Note: the PDK is modified. The flow below ran on IHP SG13G2 with a modified .lib file, in which the cells' delays, pin capacitances and power were randomly rescaled. The results are therefore not those of the original IHP SG13G2. The other PDK files (.lef, .gds, wire RC) are unchanged.

**src/rtl/vde_timing_pkg.sv**
```systemverilog
// Shared raster timing constants and helpers for the VDE video output stage.
// Defaults describe standard 640x480@60 timing on a 25.175 MHz pixel clock.
package vde_timing_pkg;

  localparam int DEF_H_ACTIVE = 640;
  localparam int DEF_H_FP     = 16;
  localparam int DEF_H_SYNC   = 96;
  localparam int DEF_H_BP     = 48;
  localparam int DEF_V_ACTIVE = 480;
  localparam int DEF_V_FP     = 10;
  localparam int DEF_V_SYNC   = 2;
  localparam int DEF_V_BP     = 33;

  localparam logic [23:0] DEF_UNDERRUN_RGB = 24'hFF00FF;

  // Counter widths cover the default 800 x 525 raster.
  localparam int H_CNT_W = 11;
  localparam int V_CNT_W = 10;

  typedef struct packed {
    logic active;
    logic hsync;
    logic vsync;
  } vde_region_t;

  function automatic int timing_total(input int active, input int fp,
                                      input int sync, input int bp);
    return active + fp + sync + bp;
  endfunction

endpackage

```
**src/rtl/vde_timing_gen.sv**
```systemverilog
// Raster counters, region decode and frame-parity toggle for the video output.
// Region flags are active-high; sync polarity is applied by the output registers.
module vde_timing_gen
  import vde_timing_pkg::*;
#(
  parameter int H_ACTIVE = DEF_H_ACTIVE,
  parameter int H_FP     = DEF_H_FP,
  parameter int H_SYNC   = DEF_H_SYNC,
  parameter int H_BP     = DEF_H_BP,
  parameter int V_ACTIVE = DEF_V_ACTIVE,
  parameter int V_FP     = DEF_V_FP,
  parameter int V_SYNC   = DEF_V_SYNC,
  parameter int V_BP     = DEF_V_BP
) (
  input  logic               clk_i,
  input  logic               rstn_i,
  output vde_region_t        region_o,
  output logic               frame_idx_o,
  output logic [V_CNT_W-1:0] v_cnt_o
);

  localparam int H_TOTAL = timing_total(H_ACTIVE, H_FP, H_SYNC, H_BP);
  localparam int V_TOTAL = timing_total(V_ACTIVE, V_FP, V_SYNC, V_BP);

  localparam logic [H_CNT_W-1:0] H_LAST   = H_CNT_W'(H_TOTAL - 1);
  localparam logic [H_CNT_W-1:0] H_ACT    = H_CNT_W'(H_ACTIVE);
  localparam logic [H_CNT_W-1:0] HS_BEGIN = H_CNT_W'(H_ACTIVE + H_FP);
  localparam logic [H_CNT_W-1:0] HS_END   = H_CNT_W'(H_ACTIVE + H_FP + H_SYNC);

  localparam logic [V_CNT_W-1:0] V_LAST   = V_CNT_W'(V_TOTAL - 1);
  localparam logic [V_CNT_W-1:0] V_ACT    = V_CNT_W'(V_ACTIVE);
  localparam logic [V_CNT_W-1:0] VS_BEGIN = V_CNT_W'(V_ACTIVE + V_FP);
  localparam logic [V_CNT_W-1:0] VS_END   = V_CNT_W'(V_ACTIVE + V_FP + V_SYNC);

  logic [H_CNT_W-1:0] h_cnt;
  logic [V_CNT_W-1:0] v_cnt;
  logic               frame_idx;

  // Parity flips on the first cycle of vblank, giving upstream the whole
  // blanking interval to restart before line 0.
  always_ff @(posedge clk_i or negedge rstn_i) begin
    if (!rstn_i) begin
      h_cnt     <= '0;
      v_cnt     <= '0;
      frame_idx <= 1'b0;
    end else begin
      if (h_cnt == H_LAST) begin
        h_cnt <= '0;
        v_cnt <= (v_cnt == V_LAST) ? '0 : v_cnt + V_CNT_W'(1);
      end else begin
        h_cnt <= h_cnt + H_CNT_W'(1);
      end
      if ((h_cnt == '0) && (v_cnt == V_ACT)) begin
        frame_idx <= ~frame_idx;
      end
    end
  end

  always_comb begin
    region_o        = '0;
    region_o.active = (h_cnt < H_ACT) && (v_cnt < V_ACT);
    region_o.hsync  = (h_cnt >= HS_BEGIN) && (h_cnt < HS_END);
    region_o.vsync  = (v_cnt >= VS_BEGIN) && (v_cnt < VS_END);
  end

  assign frame_idx_o = frame_idx;
  assign v_cnt_o     = v_cnt;

endmodule

```
**src/rtl/vde_video_out.sv**
```systemverilog
// VDE pixel pipeline sink: accepts RGB pixels in lock-step with raster timing,
// registers sync/DE/colour, and flags missing pixels through a sticky underrun bit.
module vde_video_out
  import vde_timing_pkg::*;
#(
  parameter int          H_ACTIVE     = DEF_H_ACTIVE,
  parameter int          H_FP         = DEF_H_FP,
  parameter int          H_SYNC       = DEF_H_SYNC,
  parameter int          H_BP         = DEF_H_BP,
  parameter int          V_ACTIVE     = DEF_V_ACTIVE,
  parameter int          V_FP         = DEF_V_FP,
  parameter int          V_SYNC       = DEF_V_SYNC,
  parameter int          V_BP         = DEF_V_BP,
  parameter bit          SYNC_NEG     = 1'b1,
  parameter logic [23:0] UNDERRUN_RGB = DEF_UNDERRUN_RGB
) (
  input  logic        clk_i,
  input  logic        rstn_i,
  input  logic        pixel_valid_i,
  input  logic [23:0] pixel_data_i,
  output logic        pixel_ready_o,
  output logic        frame_idx_o,
  input  logic        underrun_clr_i,
  output logic        underrun_o,
  output logic        hsync_o,
  output logic        vsync_o,
  output logic        de_o,
  output logic [23:0] rgb_o,
  output logic [9:0]  line_o
);

  vde_region_t        region;
  logic [V_CNT_W-1:0] v_cnt;
  logic               underrun_evt;

  vde_timing_gen #(
    .H_ACTIVE (H_ACTIVE),
    .H_FP     (H_FP),
    .H_SYNC   (H_SYNC),
    .H_BP     (H_BP),
    .V_ACTIVE (V_ACTIVE),
    .V_FP     (V_FP),
    .V_SYNC   (V_SYNC),
    .V_BP     (V_BP)
  ) u_timing (
    .clk_i       (clk_i),
    .rstn_i      (rstn_i),
    .region_o    (region),
    .frame_idx_o (frame_idx_o),
    .v_cnt_o     (v_cnt)
  );

  // Counters sit at (0,0) during reset, so ready must also be gated by reset.
  assign pixel_ready_o = region.active & rstn_i;
  assign underrun_evt  = region.active & ~pixel_valid_i;
  assign line_o        = v_cnt;

  // A missing pixel is replaced by the marker colour; its slot is not retried.
  always_ff @(posedge clk_i or negedge rstn_i) begin
    if (!rstn_i) begin
      de_o       <= 1'b0;
      rgb_o      <= '0;
      hsync_o    <= SYNC_NEG;
      vsync_o    <= SYNC_NEG;
      underrun_o <= 1'b0;
    end else begin
      de_o    <= region.active;
      hsync_o <= region.hsync ^ SYNC_NEG;
      vsync_o <= region.vsync ^ SYNC_NEG;
      if (!region.active) begin
        rgb_o <= '0;
      end else if (pixel_valid_i) begin
        rgb_o <= pixel_data_i;
      end else begin
        rgb_o <= UNDERRUN_RGB;
      end
      if (underrun_evt) begin
        underrun_o <= 1'b1;
      end else if (underrun_clr_i) begin
        underrun_o <= 1'b0;
      end
    end
  end

endmodule

```
**config.mk**
```make
export PLATFORM = ihp-sg13g2
export DESIGN_NAME = vde_video_out
export DESIGN_NICKNAME = d
export VERILOG_FILES = /design/src/rtl/vde_timing_pkg.sv /design/src/rtl/vde_timing_gen.sv /design/src/rtl/vde_video_out.sv
export SDC_FILE = /design/constraint.sdc
export NUM_CORES = 1
export LEC_CHECK = 0
export ABC_CLOCK_PERIOD_IN_PS = 1700
export BUFFER_PORTS_ARGS = -buffer_cell sg13g2_buf_1
export CELL_PAD_IN_SITES_DETAIL_PLACEMENT = 0
export CELL_PAD_IN_SITES_GLOBAL_PLACEMENT = 2
export CORE_ASPECT_RATIO = 0.5
export CORE_MARGIN = 20
export CORE_UTILIZATION = 31
export CTS_CLUSTER_DIAMETER = 40
export CTS_CLUSTER_SIZE = 6
export DETAILED_ROUTE_END_ITERATION = 6
export LIB_FILES = /design/modified/sg13g2_stdcell_typ_1p20V_25C.lib
export PLACE_DENSITY_LB_ADDON = 0.1
export SETUP_SLACK_MARGIN = 0.2
export SYNTH_ARGS = -nofsm -noshare
export SYNTH_HDL_FRONTEND = slang
export SYNTH_HIERARCHICAL = 1
export SYNTH_SLANG_ARGS = --single-unit
```
**constraint.sdc**
```tcl
create_clock -name clk_i -period 1.7 [get_ports clk_i]
set_clock_uncertainty 0.1 [all_clocks]
set_input_delay 0.17 -clock clk_i [delete_from_list [all_inputs] [get_ports clk_i]]
set_output_delay 0.17 -clock clk_i [all_outputs]
set_load 0.02 [all_outputs]
```
**ihp-sg13g2_excerpts/config.mk**
```make
# Some lines of ihp-sg13g2/config.mk
# A value set with ?= is a default, which the design's own settings replace.
export DONT_USE_CELLS += \
sg13g2_lgcp_1 \
sg13g2_sighold \
sg13g2_slgcp_1 \
sg13g2_dfrbp_2
export IO_PLACER_V ?= Metal2
export IO_PLACER_H ?= Metal3
export CORE_MARGIN ?= 17.5
export PLACE_DENSITY ?= 0.65
export MIN_ROUTING_LAYER    ?= Metal2
export MAX_ROUTING_LAYER    ?= Metal5
```
**ihp-sg13g2_excerpts/tech.lef**
```lef
# Some lines of ihp-sg13g2/lef/sg13g2_tech.lef
LAYER Metal2
  TYPE ROUTING ;
  DIRECTION VERTICAL ;
  PITCH 0.48 ;
  WIDTH 0.20 ;
END Metal2
LAYER Metal3
  TYPE ROUTING ;
  DIRECTION HORIZONTAL ;
  PITCH 0.42 ;
  WIDTH 0.20 ;
END Metal3
LAYER Metal4
  TYPE ROUTING ;
  DIRECTION VERTICAL ;
  PITCH 0.48 ;
  WIDTH 0.20 ;
END Metal4
LAYER Metal5
  TYPE ROUTING ;
  DIRECTION HORIZONTAL ;
  PITCH 0.42 ;
  WIDTH 0.20 ;
END Metal5
# Some lines of ihp-sg13g2/lef/sg13g2_stdcell.lef
SITE CoreSite
  CLASS CORE ;
  SIZE 0.48 BY 3.78 ;
END CoreSite
```
**ihp-sg13g2_excerpts/setRC.tcl**
```tcl
# Some lines of ihp-sg13g2/setRC.tcl
# kohm/um and pF/um, for estimates until the routed wires are extracted.
set_layer_rc -layer Metal2 -resistance 2.53519E-03 -capacitance 1.69121E-04
set_layer_rc -layer Metal3 -resistance 1.54329E-03 -capacitance 1.82832E-04
set_layer_rc -layer Metal4 -resistance 6.31424E-04 -capacitance 1.66454E-04
set_layer_rc -layer Metal5 -resistance 6.84051E-04 -capacitance 8.57431E-05
set_wire_rc -signal -resistance 2.07259E-03 -capacitance 1.73072E-04
set_wire_rc -clock -resistance 2.48603E-03 -capacitance 1.44812E-04
```
**ihp-sg13g2_excerpts/modified/cells.lib**
```liberty
/* modified .lib: these are not the original PDK's values */
/* An excerpt, not the whole library; the values are the modified ones that the flow read. Cells:
   for some kinds of gate, the type with the most instances after synthesis of the first run. Some
   cells of the worst setup path after layout of the first run are included. Some of that path's
   arcs have their delay table, with only the index points near the path's slews and loads. The
   other tables are samples, cut to their first index points. Everything else is left out. */
/* /design/modified/sg13g2_stdcell_typ_1p20V_25C.lib (modified) */
library (sg13g2_stdcell_typ_1p20V_25C) {
  delay_model : table_lookup;
  capacitive_load_unit (1,pf);
  leakage_power_unit : "1pW";
  time_unit : "1ns";
  voltage_unit : "1V";
  input_threshold_pct_fall : 50;
  input_threshold_pct_rise : 50;
  nom_voltage : 1.2;
  output_threshold_pct_fall : 50;
  output_threshold_pct_rise : 50;
  slew_lower_threshold_pct_fall : 20;
  slew_lower_threshold_pct_rise : 20;
  slew_upper_threshold_pct_fall : 80;
  slew_upper_threshold_pct_rise : 80;
  power_lut_template (POWER_7x7ds1) {
    variable_1 : input_transition_time;
    variable_2 : total_output_net_capacitance;
  }
  lu_table_template (TIMING_DELAY_7x7ds1) {
    variable_1 : input_net_transition;
    variable_2 : total_output_net_capacitance;
  }
  power_lut_template (passive_POWER_7x1ds1) {
    variable_1 : input_transition_time;
  }
  cell (sg13g2_a21oi_1) {
    area : 9.072;
    cell_leakage_power : 172.86;
    pin (Y) {
      direction : "output";
      function : "!((A1*A2)+B1)";
      max_capacitance : 0.3;
      timing () {
        related_pin : "A1";
        timing_sense : negative_unate;
        timing_type : combinational;
        cell_rise (TIMING_DELAY_7x7ds1) {
          index_1 ("0.0186, 0.0966, 0.174");
          index_2 ("0.001, 0.0234");
          values ( \
            "0.0886603, 0.337749", \
            "0.137304, 0.399096", \
            "0.163932, 0.450674" \
          );
        }
      }
      internal_power () {
        related_pin : "B1";
        rise_power (POWER_7x7ds1) {
          index_1 ("0.0186, 0.0966, 0.174");
          index_2 ("0.001, 0.0234, 0.039");
          values ( \
            "0.00361584, 0.00433728, 0.00427072", \
            "0.00352, 0.00393602, 0.00401346", \
            "0.00376829, 0.00381259, 0.00390853" \
          );
        }
      }
    }
    pin (A1) {
      direction : "input";
      capacitance : 0.00412907;
    }
    pin (A2) {
      direction : "input";
      capacitance : 0.0041778;
    }
    pin (B1) {
      direction : "input";
      capacitance : 0.00394326;
    }
  }
  cell (sg13g2_and2_1) {
    area : 9.072;
    cell_leakage_power : 290.357;
    pin (X) {
      direction : "output";
      function : "(A*B)";
      max_capacitance : 0.3;
      timing () {
        related_pin : "A";
        timing_sense : positive_unate;
        timing_type : combinational;
        cell_rise (TIMING_DELAY_7x7ds1) {
          index_1 ("0.0186, 0.0966, 0.174");
          index_2 ("0.001, 0.0234");
          values ( \
            "0.130606, 0.266112", \
            "0.19402, 0.331443", \
            "0.235634, 0.374684" \
          );
        }
      }
    }
    pin (A) {
      direction : "input";
      capacitance : 0.00294937;
    }
    pin (B) {
      direction : "input";
      capacitance : 0.0029419;
    }
  }
  cell (sg13g2_buf_1) {
    area : 7.2576;
    pin (X) {
      direction : "output";
      function : "A";
      max_capacitance : 0.3;
      timing () {
        related_pin : "A";
        timing_sense : positive_unate;
        timing_type : combinational;
        cell_fall (TIMING_DELAY_7x7ds1) {
          index_1 ("0.0186, 0.0966, 0.174");
          index_2 ("0.001, 0.0234");
          values ( \
            "0.060603, 0.124075", \
            "0.0983035, 0.163456", \
            "0.121234, 0.187984" \
          );
        }
      }
    }
    pin (A) {
      direction : "input";
      capacitance : 0.0028066;
    }
  }
  cell (sg13g2_buf_2) {
    area : 9.072;
    cell_leakage_power : 493.802;
    pin (X) {
      direction : "output";
      function : "A";
      max_capacitance : 0.6;
    }
    pin (A) {
      direction : "input";
      capacitance : 0.00324788;
    }
  }
  cell (sg13g2_dfrbpq_1) {
    area : 48.9888;
    cell_leakage_power : 1107.82;
    pin (Q) {
      direction : "output";
      function : "IQ";
      max_capacitance : 0.3;
    }
    pin (CLK) {
      direction : "input";
      capacitance : 0.00379446;
      internal_power () {
        rise_power (passive_POWER_7x1ds1) {
          index_1 ("0.0186, 0.0966");
          values ( \
            "0.0157969, 0.0152445" \
          );
        }
      }
    }
    pin (D) {
      direction : "input";
      capacitance : 0.00194488;
    }
    pin (RESET_B) {
      direction : "input";
      capacitance : 0.00696872;
    }
    ff (IQ,IQN) {
      clear : "RESET_B'";
      clocked_on : "CLK";
      next_state : "D";
    }
  }
  cell (sg13g2_dfrbpq_2) {
    area : 50.8032;
    pin (Q) {
      direction : "output";
      function : "IQ";
      max_capacitance : 0.6;
      timing () {
        related_pin : "CLK";
        timing_sense : non_unate;
        timing_type : rising_edge;
        cell_fall (TIMING_DELAY_7x7ds1) {
          index_1 ("0.0186, 0.0966");
          index_2 ("0.001, 0.0468");
          values ( \
            "0.223507, 0.307086", \
            "0.27386, 0.357343" \
          );
        }
      }
    }
    pin (CLK) {
      direction : "input";
      capacitance : 0.00380731;
    }
    pin (D) {
      direction : "input";
      capacitance : 0.00194989;
    }
    pin (RESET_B) {
      direction : "input";
      capacitance : 0.00702909;
    }
    ff (IQ,IQN) {
      clear : "RESET_B'";
      clocked_on : "CLK";
      next_state : "D";
    }
  }
  cell (sg13g2_inv_1) {
    area : 5.4432;
    cell_leakage_power : 141.757;
    pin (Y) {
      direction : "output";
      function : "!(A)";
      max_capacitance : 0.3;
      timing () {
        related_pin : "A";
        timing_sense : negative_unate;
        timing_type : combinational;
        cell_rise (TIMING_DELAY_7x7ds1) {
          index_1 ("0.0186, 0.0966, 0.174");
          index_2 ("0.001, 0.0234, 0.039");
          values ( \
            "0.0366052, 0.151116, 0.228084", \
            "0.0709035, 0.226735, 0.306769", \
            "0.0880376, 0.286633, 0.376002" \
          );
        }
      }
    }
    pin (A) {
      direction : "input";
      capacitance : 0.00306817;
    }
  }
  cell (sg13g2_mux2_1) {
    area : 18.144;
    cell_leakage_power : 416.313;
    pin (X) {
      direction : "output";
      function : "(!S*A0)+(S*A1)";
      max_capacitance : 0.3;
      timing () {
        related_pin : "A0";
        timing_sense : positive_unate;
        timing_type : combinational;
        cell_rise (TIMING_DELAY_7x7ds1) {
          index_1 ("0.0186, 0.0966, 0.174");
          index_2 ("0.001, 0.0234, 0.039");
          values ( \
            "0.087094, 0.164946, 0.213881", \
            "0.126244, 0.204463, 0.253504", \
            "0.152886, 0.232089, 0.281288" \
          );
        }
      }
    }
    pin (A0) {
      direction : "input";
      capacitance : 0.00336447;
    }
    pin (A1) {
      direction : "input";
      capacitance : 0.00349038;
    }
    pin (S) {
      direction : "input";
      capacitance : 0.00611088;
    }
  }
  cell (sg13g2_nand2_1) {
    area : 7.2576;
    cell_leakage_power : 131.618;
    pin (Y) {
      direction : "output";
      function : "!(A*B)";
      max_capacitance : 0.3;
    }
    pin (A) {
      direction : "input";
      capacitance : 0.00320338;
    }
    pin (B) {
      direction : "input";
      capacitance : 0.00330571;
    }
  }
  cell (sg13g2_nand4_1) {
    area : 10.8864;
    pin (Y) {
      direction : "output";
      function : "!(A*B*C*D)";
      max_capacitance : 0.3;
      timing () {
        related_pin : "D";
        timing_sense : negative_unate;
        timing_type : combinational;
        cell_fall (TIMING_DELAY_7x7ds1) {
          index_1 ("0.0966, 0.174, 0.3294");
          index_2 ("0.001, 0.0234");
          values ( \
            "0.171895, 0.458176", \
            "0.19987, 0.495229", \
            "0.240934, 0.559344" \
          );
        }
      }
    }
    pin (A) {
      direction : "input";
      capacitance : 0.00318684;
    }
    pin (B) {
      direction : "input";
      capacitance : 0.00334148;
    }
    pin (C) {
      direction : "input";
      capacitance : 0.00336227;
    }
    pin (D) {
      direction : "input";
      capacitance : 0.00332927;
    }
  }
  cell (sg13g2_nor2_1) {
    area : 7.2576;
    cell_leakage_power : 126.044;
    pin (Y) {
      direction : "output";
      function : "!(A+B)";
      max_capacitance : 0.3;
    }
    pin (A) {
      direction : "input";
      capacitance : 0.00413532;
    }
    pin (B) {
      direction : "input";
      capacitance : 0.00396992;
    }
  }
  cell (sg13g2_nor4_2) {
    area : 21.7728;
    pin (Y) {
      direction : "output";
      function : "!(A+B+C+D)";
      max_capacitance : 0.6;
      timing () {
        related_pin : "B";
        timing_sense : negative_unate;
        timing_type : combinational;
        cell_rise (TIMING_DELAY_7x7ds1) {
          index_1 ("0.0966, 0.174");
          index_2 ("0.001, 0.0468");
          values ( \
            "0.184481, 0.571071", \
            "0.207598, 0.600799" \
          );
        }
      }
    }
    pin (A) {
      direction : "input";
      capacitance : 0.00783208;
    }
    pin (B) {
      direction : "input";
      capacitance : 0.00777534;
    }
    pin (C) {
      direction : "input";
      capacitance : 0.007714;
    }
    pin (D) {
      direction : "input";
      capacitance : 0.0075262;
    }
  }
  cell (sg13g2_o21ai_1) {
    area : 9.072;
    cell_leakage_power : 298.87;
    pin (Y) {
      direction : "output";
      function : "!((A1+A2)*B1)";
      max_capacitance : 0.3;
      timing () {
        related_pin : "A1";
        timing_sense : negative_unate;
        timing_type : combinational;
        cell_rise (TIMING_DELAY_7x7ds1) {
          index_1 ("0.0186, 0.0966, 0.174");
          index_2 ("0.001, 0.0234, 0.039");
          values ( \
            "0.0969202, 0.324259, 0.479927", \
            "0.138255, 0.371246, 0.527324", \
            "0.165132, 0.411459, 0.568109" \
          );
        }
      }
    }
    pin (A1) {
      direction : "input";
      capacitance : 0.00458531;
    }
    pin (A2) {
      direction : "input";
      capacitance : 0.00454322;
    }
    pin (B1) {
      direction : "input";
      capacitance : 0.0043651;
    }
  }
  cell (sg13g2_or3_1) {
    area : 12.7008;
    cell_leakage_power : 332.85;
    pin (X) {
      direction : "output";
      function : "(A+B+C)";
      max_capacitance : 0.3;
      timing () {
        related_pin : "B";
        timing_sense : positive_unate;
        timing_type : combinational;
        cell_fall (TIMING_DELAY_7x7ds1) {
          index_1 ("0.0186, 0.0966");
          index_2 ("0.001, 0.0234, 0.039");
          values ( \
            "0.170382, 0.270115, 0.320441", \
            "0.207842, 0.307931, 0.358799" \
          );
        }
      }
    }
    pin (A) {
      direction : "input";
      capacitance : 0.0033725;
    }
    pin (B) {
      direction : "input";
      capacitance : 0.00328592;
    }
    pin (C) {
      direction : "input";
      capacitance : 0.003124;
    }
  }
  cell (sg13g2_xnor2_1) {
    area : 14.5152;
    cell_leakage_power : 255.145;
    pin (Y) {
      direction : "output";
      function : "!(A^B)";
      max_capacitance : 0.3;
      timing () {
        related_pin : "B";
        timing_sense : non_unate;
        timing_type : combinational;
        cell_rise (TIMING_DELAY_7x7ds1) {
          index_1 ("0.174, 0.3294, 0.6408");
          index_2 ("0.001, 0.0234");
          values ( \
            "0.0997102, 0.268032", \
            "0.125413, 0.332233", \
            "0.160321, 0.43064" \
          );
        }
      }
      internal_power () {
        related_pin : "B";
        rise_power (POWER_7x7ds1) {
          index_1 ("0.0186, 0.0966, 0.174");
          index_2 ("0.001, 0.0234, 0.039");
          values ( \
            "0.00954559, 0.00950592, 0.00928936", \
            "0.00914096, 0.00933014, 0.00928417", \
            "0.00914766, 0.00934687, 0.00928088" \
          );
        }
      }
    }
    pin (A) {
      direction : "input";
      capacitance : 0.00640884;
    }
    pin (B) {
      direction : "input";
      capacitance : 0.00580067;
    }
  }
}
```
# results with the modified .lib
---- Word-level counts from Yosys, hierarchy flattened ----
Index checks and enable logic that the tools add are counted.
cells by class
  add/sub/neg operators ................... 2
  order comparisons ....................... 6
  equal/unequal tests ..................... 3
  mux-type cells .......................... 6
  bitwise logic cells ..................... 6
  reductions and logical operators ........ 6
operator list
  operator                                                                         count
  24-bit 2-to-1 mux                                                                2
  11-bit by 10-bit less-than comparator with 1-bit output (second input constant)  2
  10-bit by 9-bit less-than comparator with 1-bit output (second input constant)   2
  11-bit by 1-bit adder with 11-bit output (second input constant)                 1
  11-bit by 10-bit == test with 1-bit output (second input constant)               1
  11-bit by 10-bit >= comparator with 1-bit output (second input constant)         1
  11-bit logical NOT                                                               1
  11-bit 2-to-1 mux                                                                1
  10-bit by 1-bit adder with 10-bit output (second input constant)                 1
  10-bit == test (second input constant)                                           1
  10-bit by 9-bit == test with 1-bit output (second input constant)                1
  10-bit by 9-bit >= comparator with 1-bit output (second input constant)          1
  10-bit 2-to-1 mux                                                                1
  1-bit logical AND                                                                4
  1-bit inverter                                                                   4
  1-bit AND                                                                        2
  1-bit 2-to-1 mux                                                                 2
  2-bit nonzero test                                                               1
storage, ports and cells
  flip-flop bits (word level) ............. 50
  logic and storage cells ................. 37

---- Logic depth before layout (Yosys ltp) ----
Gate-level depths: netlist of the first run.
  word-level depth ........................ 4
  gate-level depth with buffers ........... 6
  depth with buffers taken out ............ 5

---- Cells and area by module ----
The synthesis of the first run kept the hierarchy.
by module, submodules not included
  module          times used  cells an instance  area an instance (um^2)  seq. area each (um^2)
  vde_timing_gen  1           107                2,008.5                  1,077.8
  vde_video_out   1           79                 1,787.2                  1,371.7

---- Least setup slack after synthesis of the first run ----
No wires, ideal clock.
  path type ............................... reg-to-reg
  start ................................... register u_timing.v_cnt[6] (netlist: u_timing/v_cnt_o[6])
  end ..................................... register rgb_o[10]
  setup time .............................. 0.166 ns
  data arrival time ....................... 1.518 ns
  setup slack ............................. -0.084 ns
  stages on the path, launching flop included .. 7
  buffers on the path ..................... 1
  clock period less this slack ............ 1.784 ns
  cells stage by stage .................... dfrbpq_1 -> nand4_1 -> nand2_1 -> nor3_1 -> and2_1 -> buf_4 -> and2_1
RTL lines
  what                      RTL line              source
  start: declaration        vde_timing_gen.sv:36  logic [V_CNT_W-1:0] v_cnt;
  start signal: assignment  vde_timing_gen.sv:49  v_cnt <= (v_cnt == V_LAST) ? '0 : v_cnt + V_CNT_W'(1);
  end signal: assignment    vde_video_out.sv:73   rgb_o <= pixel_data_i;
  end: declaration          vde_video_out.sv:28   output logic [23:0] rgb_o,

---- Final worst setup path of the first run ----
  start ................................... register u_timing.h_cnt[7]
  end ..................................... register u_timing.v_cnt[6] (netlist: u_timing/v_cnt_o[6])
between the ends
  cells in the longest elaborated chain, start to end .. 1
RTL lines
  what                                        RTL line              source
  start: declaration                          vde_timing_gen.sv:35  logic [H_CNT_W-1:0] h_cnt;
  start signal: assignment                    vde_timing_gen.sv:51  h_cnt <= h_cnt + H_CNT_W'(1);
  11-bit by 10-bit == test with 1-bit output  vde_timing_gen.sv:47  if (h_cnt == H_LAST) begin
Every way passes these cells.
A chain may end at the register's enable or synchronous reset.

---- Use of the excerpt's cells after synthesis of the first run ----
cells by type
  library cell                   count  area (um^2)
  dfrbpq_1                       50     2,449.4
  inv_1                          24     130.6
  a21oi_1                        18     163.3
  xnor2_1                        12     174.2
  and2_1                         12     108.9
  nand2_1                        8      58.1
  nor2_1                         7      50.8
  nand4_1                        6      65.3
  o21ai_1                        5      45.4
  nor4_2                         4      87.1
  buf_2                          3      27.2
  or3_1                          2      25.4
  mux2_1                         1      18.1
  types not in the excerpt (14)  34     391.9
  total                          186    3,795.7

---- Worst setup path after layout of the first run, arc by arc ----
Loads are pin plus wire capacitance. Wire resistance can move a delay away from a plain table lookup.
start of the path
  path type ............................... reg-to-reg
  launch clock arrival .................... 0.2223 ns
arc by arc
  library cell  arc       transitions   wire delay to the input (ns)  slew at the input (ns)  load (pF)  arc delay (ns)  output arrival (ns)
  dfrbpq_2      CLK to Q  rise to fall  0.0000                        0.0417                  0.0102     0.2552          0.4774
  buf_1         A to X    fall to fall  0.0001                        0.0393                  0.0110     0.0990          0.5765
  or3_1         B to X    fall to fall  0.0001                        0.0494                  0.0243     0.2878          0.8645
  nor4_2        B to Y    fall to rise  0.0004                        0.1269                  0.0148     0.3111          1.1760
  nand4_1       D to Y    rise to fall  0.0001                        0.2756                  0.0076     0.3176          1.4937
  xnor2_1       B to Y    fall to rise  0.0001                        0.2064                  0.0075     0.1560          1.6498
end of the path
  data arrival time ....................... 1.6499 ns
  required time ........................... 1.6314 ns
  setup slack ............................. -0.0185 ns

# results with the modified .lib
==> results of run 1 <==
[per-layer routing]
layer | up-vias | part of all wire (%) | global-route usage, %
Metal1 | 949 | - | -
Metal2 | 733 | 52 | 11.2
Metal3 | 8 | 47 | 8.49
Metal4 | 0 | 0.27 | 0
Metal5 | - | 0 | 0
[metrics by stage]
step / total power, uW / cell area (sq um) / std cells
2_1_floorplan: 2330 / 3840 / 186
3_3_place_gp: 2390 / 4680 / 303
3_5_place_dp: 2390 / 4680 / 303
4_1_cts: 3240 / 5200 / 326
5_1_grt: 3300 / 5410 / 333
6_report: 3230 / 5410 / 333
[logic make-up (layout without fill, tap and decap cells)]
family                    after synthesis  after routing  synth area share, %
and+or+nand+nor                        64             64                 17.3
muxes                                   1              1                0.478
DFF                                    50             50                 64.5
xor gates and xnor gates               17             17                 6.50
buffers and inverters                  31            178                 5.74
AOI/OAI and AO/OA                      23             23                 5.50
[final cells by class]
cell class	instances	area [sq um]	area share, %
inverter	25	142	2.61
clock buffer	16	290	5.36
multi-input combinational	105	1290	23.9
sequential	50	2480	45.8
timing repair buffer	137	1210	22.4
[path summary, 6_finish.rpt]
kind / start / end / slack [ns]
worst min-delay path: pixel_data_i[11] / rgb_o[11]$_DFF_PN0_ / 0.09
max in group asynchronous: rstn_i / u_timing/h_cnt[3]$_DFF_PN0_ / 0.74
worst max register to register: u_timing/h_cnt[7]$_DFF_PN0_ / u_timing/v_cnt_o[6]$_DFFE_PN0P_ / -0.02
worst max-delay path: u_timing/h_cnt[7]$_DFF_PN0_ / u_timing/v_cnt_o[6]$_DFFE_PN0P_ / -0.02
min in group asynchronous: rstn_i / rgb_o[11]$_DFF_PN0_ / 0.26
worst min register to register: u_timing/frame_idx_o$_DFFE_PN0P_ / u_timing/frame_idx_o$_DFFE_PN0P_ / 0.29
[what timing repair did]
action,4_1_cts,5_1_grt
setup buffers,7,7
resized for setup,34,26
pin swaps,23,15
endpoints found under the setup margin,44,44
[state kept, by name, summed over array words and instances, names as in the netlist]
register              count
vsync_o                   1
u_timing/frame_idx_o      1
u_timing/v_cnt_o         10
hsync_o                   1
de_o                      1
u_timing/h_cnt           11
underrun_o                1
rgb_o                    24
[power by group]
group | total (uW) | internal [uW] | switching [uW]
sequential | 2260 | 2250 | 4.69
clock | 850 | 488 | 362
combinational | 115 | 45.0 | 70.2
[critical path: stages, from the launching register on]
cell and delay, ns:
dfrbpq_2 0.26, buf_1 0.10, or3_1 0.29, nor4_2 0.31, nand4_1 0.32, xnor2_1 0.16
[cells in the final DEF, fill, tap and decap left out, drive strengths merged]
cell type / n
buf: 153
and3: 2
nor2b: 1
a21oi: 18
nand2b: 2
or3: 2
or2: 2
nor2: 7
nor3: 3
or4: 1
o21ai: 5
nand3: 6
nand3b: 2
xnor2: 12
xor2: 5
nand2: 8
nand4: 6
nor4: 10
dfrbpq: 50
mux2: 1
and2: 12
inv: 25
==> impl_results.md, run 1 <==
- Worst Path Arrival: 1.65 ns
- Filler cells: 680
- IO Port Bufs: 67
- IO Count: 68
- Final setup TNS: -0.0355 ns
- Status: finished with violations
- Hold Crit Class: input port to flip-flop
- DR WL Metal4: about 22 microns
- Core outline area: approximately 11,000 sq um
- Clock-pin slew on the worst setup and hold paths: ~0.040 ns
- WS Path Type: flip-flop to flip-flop
- Clock sink count: 50
- CTS buffer count: 9
- RSZ-0062 raised after global routing: yes
- Main flop type after synthesis: dfrbpq_1
- Worst-path maximum fanout: 4
- Initial Utilization: between 30% and 40%
- DRC errors left: 0
- Synth top cells by count: 50 x dfrbpq_1, 24 x inv_1, 18 x a21oi_1
- Largest net degree at the start of global routing: 9
- PwrDens: 596 nW/um^2
- Synth area leaders: dfrbpq_1 65%, xnor2_1 4.6%, a21oi_1 4.3%
- Die Height: between 100 and 150 microns
- DIE AREA: approximately 23,000 sq um
- Max-slew headroom: around 87%
- Final Hold Fails: 0
- Antenna viol nets, final: 0
- Metal2 wire length: ~4200 microns
- WHS Path Cells: 2
- Detailed Place HPWL: roughly 6400 microns
- Post-Route WL: about 8100 microns
- Cells after Synth: approximately 190
- Worst-skew pair later-pin latency: roughly 0.22 ns
- MaxCap Viol Count: 0
- GRT overflow: 0
- P_leak: approximately 0.60 uW
- Ys Warns: 4
- Horiz. Die Dim: 196 microns
- H-tree lvl count: 3
- Via density: between 5 and 6
- Mapped Nets: between 200 and 250
- First-pass iteration count of the detailed router: 4
- Root Driver: buf_8
- Worst EP required: about 1.6 ns
- Synthesized area per cell: 20.4 sq um
- Endpoints failing setup: 3
- Antenna cells: 0
- GRT Total Usage: slightly below 5%
- Area Overhead vs Synth: 42.6%
- Area leader, netlist: dfrbpq_1
- # nets final: 356
- Site Rows: 19
- CP startpoint kind: flip-flop
- Final Max Tran Viols: 0
- Setup slack after layout: -0.0185 ns
- Most common cell in the netlist: dfrbpq_1
- R2R depth: 5
- Utilization after layout: 48.3%
- Slew @ Worst Pin: approximately 0.33 ns
- Cell variety after synth: 27
- Fmax: 0.582 GHz
- Max-fanout violation count: 0
- Post-synthesis sequential area ratio: roughly 65%
- Tapcells inserted: 0
- Final GP Congestion: ~0.54
- Vias in the first global route: ~1.9k
- Final period util: 101%
- DR iter-0 viols: 54
- Initial antenna violation count: 0
- Synth top area share: between 60% and 70%
- CP Capture Type: flip-flop
- Via Count: 1,690
- Peak supply drop: 7.61 mV
- CTS tree: built
- Pre-CTS setup slack: -0.146 ns
- Yosys reg bits: 50
- Detailed-routed wire length on Metal3: ~3800 microns
- Min cycle time layout: 1.72 ns
- Mapped cell area: between 3000 and 4000 sq um
- First-pass GRT wire length: 12,500 microns
- Wire per inst: about 24 microns
- Clock Tree Buf Depth: 2
- Fraction of layout cells with a size suffix above 1: a little under 30%
- CTS hold repair buffers: 0
- Worst Hold Slack: approximately 0.087 ns
- Failing checks: setup timing
Power figures use the tool's default switching activity.
==> run 2, diff against run 1 <==
--- a/config.mk
+++ b/config.mk
@@ -16,7 +16,7 @@
 export CTS_CLUSTER_SIZE = 6
 export DETAILED_ROUTE_END_ITERATION = 6
 export LIB_FILES = /design/modified/sg13g2_stdcell_typ_1p20V_25C.lib
-export PLACE_DENSITY_LB_ADDON = 0.1
+export PLACE_DENSITY = 0.77
 export SETUP_SLACK_MARGIN = 0.2
 export SYNTH_ARGS = -nofsm -noshare
 export SYNTH_HDL_FRONTEND = slang
# results with the modified .lib
==> impl_results.md, run 2 (synthesis gave the netlist of run 1 again) <==
- Core outline area: 11,200 sq um (unchanged)
- CP max stage delay: 0.28 ns (-0.04 ns)
- Vias in the first global route: 1,906 (+2.9%)
- Fraction of layout cells with a size suffix above 1: 29.3% (+0.46 points)
- Area Overhead vs Synth: 46.6%
- Initial antenna violation count: 0 (unchanged)
- First-pass iteration count of the detailed router: 4 (unchanged)
- Final Hold Fails: 0 (unchanged)
- Status: finished with violations
- Clock-pin slew on the worst setup and hold paths: 0.04 ns (about the same)
- RSZ-0062 raised after global routing: yes
- Failing checks: setup timing
- Crit-path slowest cell: dfrbpq_2
- Min cycle time layout: 1.77 ns (+0.0470 ns)
- Post-Route WL: 8210 microns (+1.4%)
- CTS tree: built
- Worst Hold Path EP: rgb_o[14]$_DFF_PN0_
- Worst EP required: 1.66 ns (+0.03 ns)
- Endpoints failing setup: 3 (unchanged)
- # nets final: 361 (+1.4%)
- IO Port Bufs: 67 (unchanged)
- RR Startpoint: u_timing/v_cnt_o[1]$_DFFE_PN0P_
- GRT Total Usage: 4.80% (-0.059 points)
- CP startpoint kind: flip-flop
- Detailed Place HPWL: 6260 microns (-2.2%)
- Worst-path maximum fanout: 4 (unchanged)
- Setup slack after layout: -0.0654 ns (-0.0470 ns)
- CP Capture Type: flip-flop
- Slew @ Worst Pin: 0.355 ns (+0.0288 ns)
- Tapcells inserted: 0 (unchanged)
- Final GP Congestion: 0.517 (-4.7%)
- Site Rows: 19 (unchanged)
- Via Count: 1,742 (+3.1%)
- First-pass GRT wire length: 12,600 microns (+0.46%)
- Antenna viol nets, final: 0 (unchanged)
- Final Max Tran Viols: 0 (unchanged)
- Commonest non-fill, non-tap cell in the layout: buf_1
- FF-to-FF End: u_timing/v_cnt_o[6]$_DFFE_PN0P_
- Wire per inst: 24.3 microns (about the same)
- Die Height: 118 microns (unchanged)
- R2R depth: 8 (+3)
- MaxCap Viol Count: 0 (unchanged)
- Antenna cells: 0 (unchanged)
- Clock sink count: 50 (unchanged)
- Total Power: 3220 uW (about the same)
- Utilization after layout: 49.7% (+1.4 points)
- PwrDens: 579 nW/um^2 (-2.8%)
- Largest Register: rgb_o
- Horiz. Die Dim: 196 microns (unchanged)
- HP Start: pixel_data_i[14]
- CTS buffer count: 9 (unchanged)
- Max reg flops: 24 (unchanged)
- Worst-skew pair later-pin latency: 0.22 ns (about the same)
- Most frequent cells in the layout: 113 x buf_1, 34 x dfrbpq_1, 23 x inv_1, 19 x buf_2, 17 x a21oi_2
- Cell Area, Placed: 4680 sq um (about the same)
- Pre-CTS setup slack: -0.0888 ns (+0.0573 ns)
- WHS Path Cells: 2 (unchanged)
- P_leak: 0.608 uW (+1.5%)
- Worst Path Arrival: 1.72 ns (+0.07 ns)
- Initial Utilization: 33.9% (unchanged)
- Worst reg2reg setup slack: -0.07 ns (-0.05 ns)
- DRC errors left: 0 (unchanged)
- IO Count: 68 (unchanged)
- Max-slew headroom: 85.9% (-1.1 points)
- Final period util: 104% (+2.8 points)
- DIE AREA: 23,200 sq um (unchanged)
- Via density: 5.15 (+1.6%)
- GRT overflow: 0 (unchanged)
- Root Driver: buf_8
- Largest net degree at the start of global routing: 9 (unchanged)
- Post-route cell area: 5560 sq um (+2.8%)
- Max-fanout violation count: 0 (unchanged)
- Worst Path Buf+Inv: 4 (+3)
- Crit path max-delay family: simple AND/OR/NAND/NOR gates
- Peak supply drop: 8.78 mV (+15%)
- Clock Tree Buf Depth: 2 (unchanged)
- Hold Crit Class: input port to flip-flop
- Critical path, cell by cell: buf_2 > nand3_1 > buf_1 > buf_1 > nor4_2 > buf_2 > nand4_1 > xnor2_1
- WS Path Type: flip-flop to flip-flop
- Fmax: 0.566 GHz (-2.7%)
- DR iter-0 viols: 73 (+35%)
- H-tree lvl count: 3 (unchanged)
run 2: what timing repair did:
action	4_1_cts	5_1_grt
hold buffers	0	0
resized for setup	56	13
setup endpoints to repair	43	44
setup buffers	15	4
pin swaps	22	11
run 2: worst reg2reg max path, stage delays in order, from the launching register on:
cell and delay, ns:
dfrbpq_2 0.28, buf_2 0.11, nand3_1 0.18, buf_1 0.13, buf_1 0.10, nor4_2 0.18, buf_2 0.17, nand4_1 0.21
xnor2_1 0.15
run 2: cell type report:
class	count	area, sq um
Multi-Input combinational cell	105	1280
Inverter	25	167
Sequential cell	50	2480
Timing Repair Buffer	142	1350
Clock buffer	16	290
Fill cell	644	5640
run 2: power breakdown:
group          internal, uW  switching (uW)
Sequential             2250            4.66
Combinational          45.9            72.0
Clock                   488             359
Total                  2790             435
run 2: worst max path at each step:
stage | startpoint | to | slack [ns] | cells after the start
after global placement | u_timing/h_cnt[3]$_DFF_PN0_ | u_timing/h_cnt[9]$_DFF_PN0_ | -0.05 | 7
after floorplan | u_timing/h_cnt[0]$_DFF_PN0_ | u_timing/v_cnt_o[9]$_DFFE_PN0P_ | 0.03 | 6
final | u_timing/v_cnt_o[1]$_DFFE_PN0P_ | u_timing/v_cnt_o[6]$_DFFE_PN0P_ | -0.07 | 8
after CTS | u_timing/h_cnt[1]$_DFF_PN0_ | u_timing/v_cnt_o[9]$_DFFE_PN0P_ | -0.02 | 6
after detailed placement | u_timing/h_cnt[3]$_DFF_PN0_ | u_timing/h_cnt[9]$_DFF_PN0_ | -0.09 | 7
after global routing | u_timing/h_cnt[8]$_DFF_PN0_ | pixel_ready_o | -0.13 | 6
run 2: metal layers:
layer | share of wire (%) | vias to the layer above | wire, microns | track usage (%)
Metal5 | 0 | - | 0 | 0
Metal2 | 61 | 767 | 5040 | 12.9
Metal3 | 38 | 12 | 3130 | 7.05
Metal1 | - | 963 | - | -
Metal4 | 0.44 | 0 | 36 | 0
run 2: stage by stage:
stage | hold WS (ns) | std cells | setup TNS, ns
6_report | 0.0878 | 338 | -0.167
5_1_grt | 0.0681 | 338 | -1.98
3_3_place_gp | 0.263 | 303 | -0.282
2_1_floorplan | 0.200 | 186 | 0
3_5_place_dp | 0.267 | 303 | -0.834
4_1_cts | 0.0763 | 334 | -0.0294
